**config.mk**
```make
export PLATFORM = asap7
export DESIGN_NAME = regfile_multiport
export DESIGN_NICKNAME = d
export VERILOG_FILES = /design/src/rtl/regfile_pkg.sv /design/src/rtl/regfile_init_fsm.sv /design/src/rtl/regfile_multiport.sv
export SDC_FILE = /design/constraint.sdc
export NUM_CORES = 1
export LEC_CHECK = 0
export BUFFER_PORTS_ARGS = -buffer_cell BUFx2_ASAP7_75t_R
export CAP_MARGIN = 20
export CORE_MARGIN = 1
export CORE_UTILIZATION = 35
export CORNER = WC
export CTS_CLUSTER_DIAMETER = 40
export CTS_CLUSTER_SIZE = 8
export DETAILED_ROUTE_END_ITERATION = 8
export PLACE_DENSITY_LB_ADDON = 0.15
export SLEW_MARGIN = 10
export SYNTH_ARGS = -nofsm -noshare
export SYNTH_HDL_FRONTEND = slang
export SYNTH_SLANG_ARGS = --single-unit
export TNS_END_PERCENT = 20
```
**constraint.sdc**
```tcl
# times in ps, capacitances in fF
create_clock -name clk -period 563 [get_ports clk]
set_clock_uncertainty 5 [all_clocks]
set_input_delay 28.15 -clock clk [delete_from_list [all_inputs] [get_ports clk]]
set_output_delay 28.15 -clock clk [all_outputs]
set_load 5 [all_outputs]
```
**src/rtl/regfile_pkg.sv**
```systemverilog
// rtl/regfile_pkg.sv - shared state encoding and init-pattern codes for the register file
package regfile_pkg;

  typedef enum logic [0:0] {
    INIT  = 1'b0,
    READY = 1'b1
  } state_e;

  localparam int INIT_PAT_ZERO  = 0;
  localparam int INIT_PAT_INDEX = 1;

endpackage

```
**src/rtl/regfile_init_fsm.sv**
```systemverilog
// rtl/regfile_init_fsm.sv - init sweep FSM: walks every register once, one per cycle
module regfile_init_fsm #(
  parameter int NUM_REGS     = 32,
  parameter int DATA_WIDTH   = 32,
  parameter int ZERO_REG     = 1,
  parameter int INIT_PATTERN = 1,
  localparam int AW          = $clog2(NUM_REGS)
) (
  input  logic                  clk,
  input  logic                  rst,
  input  logic                  init_req,
  output logic                  init_busy,
  output logic                  sweep_we,
  output logic [AW-1:0]         sweep_addr,
  output logic [DATA_WIDTH-1:0] sweep_data
);
  import regfile_pkg::*;

  localparam logic [0:0] ST_INIT  = INIT;
  localparam logic [0:0] ST_READY = READY;

  logic [0:0]    state;
  logic [AW-1:0] cnt;

  always_ff @(posedge clk or posedge rst) begin
    if (rst) begin
      state <= ST_INIT;
      cnt   <= '0;
    end else begin
      case (state)
        ST_INIT: begin
          if (cnt == AW'(NUM_REGS - 1)) begin
            state <= ST_READY;
            cnt   <= '0;
          end else begin
            cnt <= cnt + 1'b1;
          end
        end
        default: begin
          if (init_req) begin
            state <= ST_INIT;
            cnt   <= '0;
          end
        end
      endcase
    end
  end

  assign init_busy  = (state == ST_INIT);
  assign sweep_we   = init_busy;
  assign sweep_addr = cnt;

  // Widen before the +1 so the last register gets NUM_REGS rather than wrapping to 0.
  always_comb begin
    sweep_data = '0;
    if (INIT_PATTERN == INIT_PAT_INDEX)
      sweep_data = DATA_WIDTH'(cnt) + DATA_WIDTH'(1);
    if (ZERO_REG != 0 && cnt == '0)
      sweep_data = '0;
  end

endmodule

```
**src/rtl/regfile_multiport.sv**
```systemverilog
// rtl/regfile_multiport.sv - multi-read-port register file with byte-enable writes; optional REGFILE_BYPASS_EN write-to-read forwarding
module regfile_multiport #(
  parameter int NUM_REGS     = 32,
  parameter int DATA_WIDTH   = 32,
  parameter int NUM_RD_PORTS = 2,
  parameter int ZERO_REG     = 1,
  parameter int INIT_PATTERN = 1,
  localparam int AW          = $clog2(NUM_REGS),
  localparam int BW          = DATA_WIDTH / 8
) (
  input  logic                                     clk,
  input  logic                                     rst,
  input  logic                                     init_req,
  input  logic                                     wr_en,
  input  logic [AW-1:0]                            wr_addr,
  input  logic [DATA_WIDTH-1:0]                    wr_data,
  input  logic [BW-1:0]                            wr_be,
  output logic                                     wr_ready,
  input  logic [NUM_RD_PORTS-1:0][AW-1:0]          rd_addr,
  output logic [NUM_RD_PORTS-1:0][DATA_WIDTH-1:0]  rd_data,
  output logic                                     init_busy
);
  import regfile_pkg::*;

  logic                  sweep_we;
  logic [AW-1:0]         sweep_addr;
  logic [DATA_WIDTH-1:0] sweep_data;
  logic [DATA_WIDTH-1:0] mem [NUM_REGS];
  logic                  wr_fire;
  logic [DATA_WIDTH-1:0] merged_wr;

  regfile_init_fsm #(
    .NUM_REGS     (NUM_REGS),
    .DATA_WIDTH   (DATA_WIDTH),
    .ZERO_REG     (ZERO_REG),
    .INIT_PATTERN (INIT_PATTERN)
  ) u_init_fsm (
    .clk        (clk),
    .rst        (rst),
    .init_req   (init_req),
    .init_busy  (init_busy),
    .sweep_we   (sweep_we),
    .sweep_addr (sweep_addr),
    .sweep_data (sweep_data)
  );

  function automatic logic [DATA_WIDTH-1:0] byte_merge(
    input logic [DATA_WIDTH-1:0] old_val,
    input logic [DATA_WIDTH-1:0] new_val,
    input logic [BW-1:0]         be
  );
    logic [DATA_WIDTH-1:0] m;
    for (int b = 0; b < BW; b++)
      m[b*8 +: 8] = be[b] ? new_val[b*8 +: 8] : old_val[b*8 +: 8];
    return m;
  endfunction

  assign wr_ready  = !init_busy;
  assign wr_fire   = wr_en && wr_ready && !(ZERO_REG != 0 && wr_addr == '0);
  assign merged_wr = byte_merge(mem[wr_addr], wr_data, wr_be);

  // Storage has no reset; the sweep is what gives it defined contents.
  always_ff @(posedge clk) begin
    if (sweep_we)
      mem[sweep_addr] <= sweep_data;
    else if (wr_fire)
      mem[wr_addr] <= merged_wr;
  end

  always_comb begin
    rd_data = '0;
    for (int p = 0; p < NUM_RD_PORTS; p++) begin
      if (!init_busy && !(ZERO_REG != 0 && rd_addr[p] == '0)) begin
`ifdef REGFILE_BYPASS_EN
        if (wr_fire && rd_addr[p] == wr_addr)
          rd_data[p] = merged_wr;
        else
          rd_data[p] = mem[rd_addr[p]];
`else
        rd_data[p] = mem[rd_addr[p]];
`endif
      end
    end
  end

endmodule
```
==> run_results.csv <==
group,metric,value,unit
floorplanning,rows,189,
drt,routed-via-count,82600,
timing,tightest_slew,207,ps
timing,timing.fmax,1570,MHz
timing,finalHoldViolations,0,
worst_hold_path,hp-class,"primary input to flip-flop",
power_and_ir_drop,vdd_drop_max,0.00460,V
finish,n_antenna_cell,0,
floorplanning,fp.dieArea,0.00283,mm²
placement,placed_area,976,µm²
drt,drt_wl_total,36000,µm
timing,period_needed,637,ps
finish,drive_above_1_share,0.349,
logic_synthesis,netlist.top_cell.by_area,"DFFHQNx1",
global_route,grt_max_degree,64,
global_route,grt_pass1_vias,66800,
clocking,cts.htree.levels,4,
power_and_ir_drop,combPwrFrac,0.402,
power_and_ir_drop,intPower,7.23,mW
floorplanning,start_util,0.351,
clocking,clk_latency,153,ps
logic_synthesis,yosys.area.top_type_share,0.326,
logic_synthesis,netlist_instances,7747,
logic_synthesis,synth_seq_area_share,0.328,
logic_synthesis,synth_ff_type,"DFFHQNx1",
timing,period_share,1.13,
job,maxCapViolCount,0,
clocking,clockRootBuffer,"BUFx16f",
timing,fin_tns_setup,-44905,ps
power_and_ir_drop,p_leak,15400,nW
logic_synthesis,syn_area_per_cell,0.118,µm²
timing,slew_headroom,0.353,
timing,postLayoutSetupSlackWorst,-74.3,ps
outcome,status,"finished with violations",
logic_synthesis,synth_common_cells,"DFFHQNx1 (1,024), NAND2x1 (959), OA211x2 (869), OR3x1 (721), BUFx2 (709)",
logic_synthesis,synth.distinct_cells,35,
power_and_ir_drop,switchingPower,3.76,mW
placement,place.detailed.hpwl,25200,µm
clocking,cts_inserted_buffers,146,
timing,setup_viol,1087,
outcome,violations,"setup timing",
power_and_ir_drop,power.share.clock,0.264,
floorplanning,die_w,53.2,µm
finish,design_area,0.00109,mm²
drt,remaining_drc_errors,0,
power_and_ir_drop,total_power,11.0,mW
placement,place.gp.congestion,0.622,
critical_path,setup.worst_path.start_class,"flip-flop",
logic_synthesis,synth_area_leaders,"DFFHQNx1 (33%), OA211x2 (11%), NAND2x1 (9.2%)",
global_route,overflow,0,
logic_synthesis,yosysWarnings,1,
finish,layout.nets,8474,
critical_path,crit_type,"flip-flop to output port",
drt,wire_per_inst,4.00,µm
drt,drt-initial-drc-count,2178,
finish,fin_util,0.420,
floorplanning,die-height,53.2,µm
logic_synthesis,yosys_register_bits,1030,
global_route,grtUsageTotal,0.142,
power_and_ir_drop,seqPwrFrac,0.334,
clocking,cts_buffer_depth,3,
power_and_ir_drop,p_sw_frac,0.342,
critical_path,critPathMaxFanout,6,
critical_path,critPathArrivalTime,604,ps
logic_synthesis,yosysMostFrequentCell,"DFFHQNx1",
critical_path,cp.required,530,ps
critical_path,critPathCaptureType,"output port",
drt,first_pass_iters,4,
power_and_ir_drop,p_per_area,10100,mW/mm²
clocking,cts_tree,"done",
floorplanning,io_pins,121,
timing,rsz0062_at_grt,"true",
timing,final_max_slew_viol_count,0,
logic_synthesis,async_flop_share,0.00583,
clocking,cts_sinks,1030,
logic_synthesis,syn-cell-area,916,µm²
clocking,clkTransAtPathRegs,16,ps
drt,viasPerCell,9.17,
placement,port_buffers,120,
global_route,grt_pass1_wl,47500,µm
drt,ant_nets,0,
floorplanning,core,0.00261,mm²
finish,syn_to_final_growth,19.5,%
-- stage by stage --
| stage | worst slack [ps] | instances | hold WS [ps] |
|---|---|---|---|
| finish | -74.3 | 8999 | 12.5 |
| global route | -85.1 | 8999 | 6.42 |
| CTS | -89.3 | 8807 | 3.53 |
| detailed placement | -12.7 | 8525 | 64.7 |
| global placement | -14.0 | 8525 | 64.6 |
| floorplan | -7.24 | 7752 | 14.2 |
-- cells in the final DEF, fill, tap and decap left out, types with 18 or more instances in the layout --
cell,Yosys,layout
OR2x2,48,45
NAND2x2,8,61
NAND2x1,959,907
BUFx5,0,30
BUFx4f,4,20
AOI21x1,436,436
BUFx6f,5,422
OA211x2,869,869
AOI211x1,20,20
BUFx2,709,526
INVx1,570,560
OAI21x1,385,385
BUFx24,0,150
OR4x1,19,19
BUFx12f,0,70
OA21x2,211,211
OR3x1,721,721
AND3x1,405,397
BUFx3,78,226
AO32x1,25,24
NOR2x1,116,98
DFFHQNx1,1024,1024
AND2x2,188,177
AND4x1,268,265
AO21x2,0,25
NOR2x2,0,18
AO21x1,625,601
-- repair_timing --
item	in CTS	in global routing
resized for setup	275	381
hold buffers	97	0
setup buffers	23	140
hold endpoints to repair	444	0
cloned	3	56
pin swaps	64	182
endpoints found under the setup margin	218	929
-- logic make-up after synthesis --
| logic type | share of synthesized area |
|---|---|
| XOR/XNOR | 0.000525 |
| other | 0.0000478 |
| flip-flops | 0.328 |
| AND/OR/NAND/NOR | 0.269 |
| AO/OA/AOI/OAI | 0.310 |
| buffers and inverters | 0.0924 |
-- worst max-delay path, cell delays in order (launching register included) --
cell and delay (ps):
DFFASRHQNx1 97, INVx2 22, BUFx6f 32, OA21x2 48, AND2x6 54, BUFx6f 35, AO32x1 54, OA21x2 58
BUFx6f 37
-- routing by layer --
layer,global-route usage,wire [µm],share of wire
M7,0,0,0
M5,0.0205,716,0.020
M4,0.0436,4430,0.12
M3,0.284,17100,0.48
M2,0.343,13800,0.38
M6,0,7,0.00019
-- registers in the layout (all words and copies together) (netlist names) --
register,flops
mem,1024
u_init_fsm.state,1
u_init_fsm.sweep_addr,5
-- final timing paths --
| check | cells past startpoint | slack, ps | startpoint | endpoint |
|---|---|---|---|---|
| worst max register to register | 12 | -73 | u_init_fsm.state$_DFF_PP0_ | mem[31][8]$_DFFE_PP_ |
| max in group asynchronous | 8 | 459 | rst | u_init_fsm.sweep_addr[0]$_DFFE_PP0P_ |
| worst min register to register | 1 | 71 | mem[24][27]$_DFFE_PP_ | mem[24][27]$_DFFE_PP_ |
| worst max-delay path | 8 | -74 | u_init_fsm.state$_DFF_PP0_ | rd_data[47] |
| worst min-delay path | 6 | 12 | wr_data[22] | mem[12][22]$_DFFE_PP_ |
| min in group asynchronous | 8 | 59 | rst | u_init_fsm.state$_DFF_PP0_ |
-- power by group through the flow --
stage / sequential (mW) / combinational, mW / clock [mW]
2_1_floorplan: 3.63 / 2.88 / 0
3_3_place_gp: 3.73 / 3.82 / 0
4_1_cts: 3.68 / 3.96 / 2.91
5_1_grt: 3.72 / 4.56 / 2.98
6_report: 3.68 / 4.42 / 2.91
3_5_place_dp: 3.73 / 3.84 / 0
-- cell type report --
type	count	area, µm²
tie cells	6	0.262
well taps	569	16.6
inverters	570	25.3
flip-flops and latches	1030	301
clock buffers	155	66.3
multi-input cells	5353	537
repair buffers	1312	147
clock inverters	4	1.05
fillers	12900	1510
Note: power is estimated with default switching activity, not from simulation.
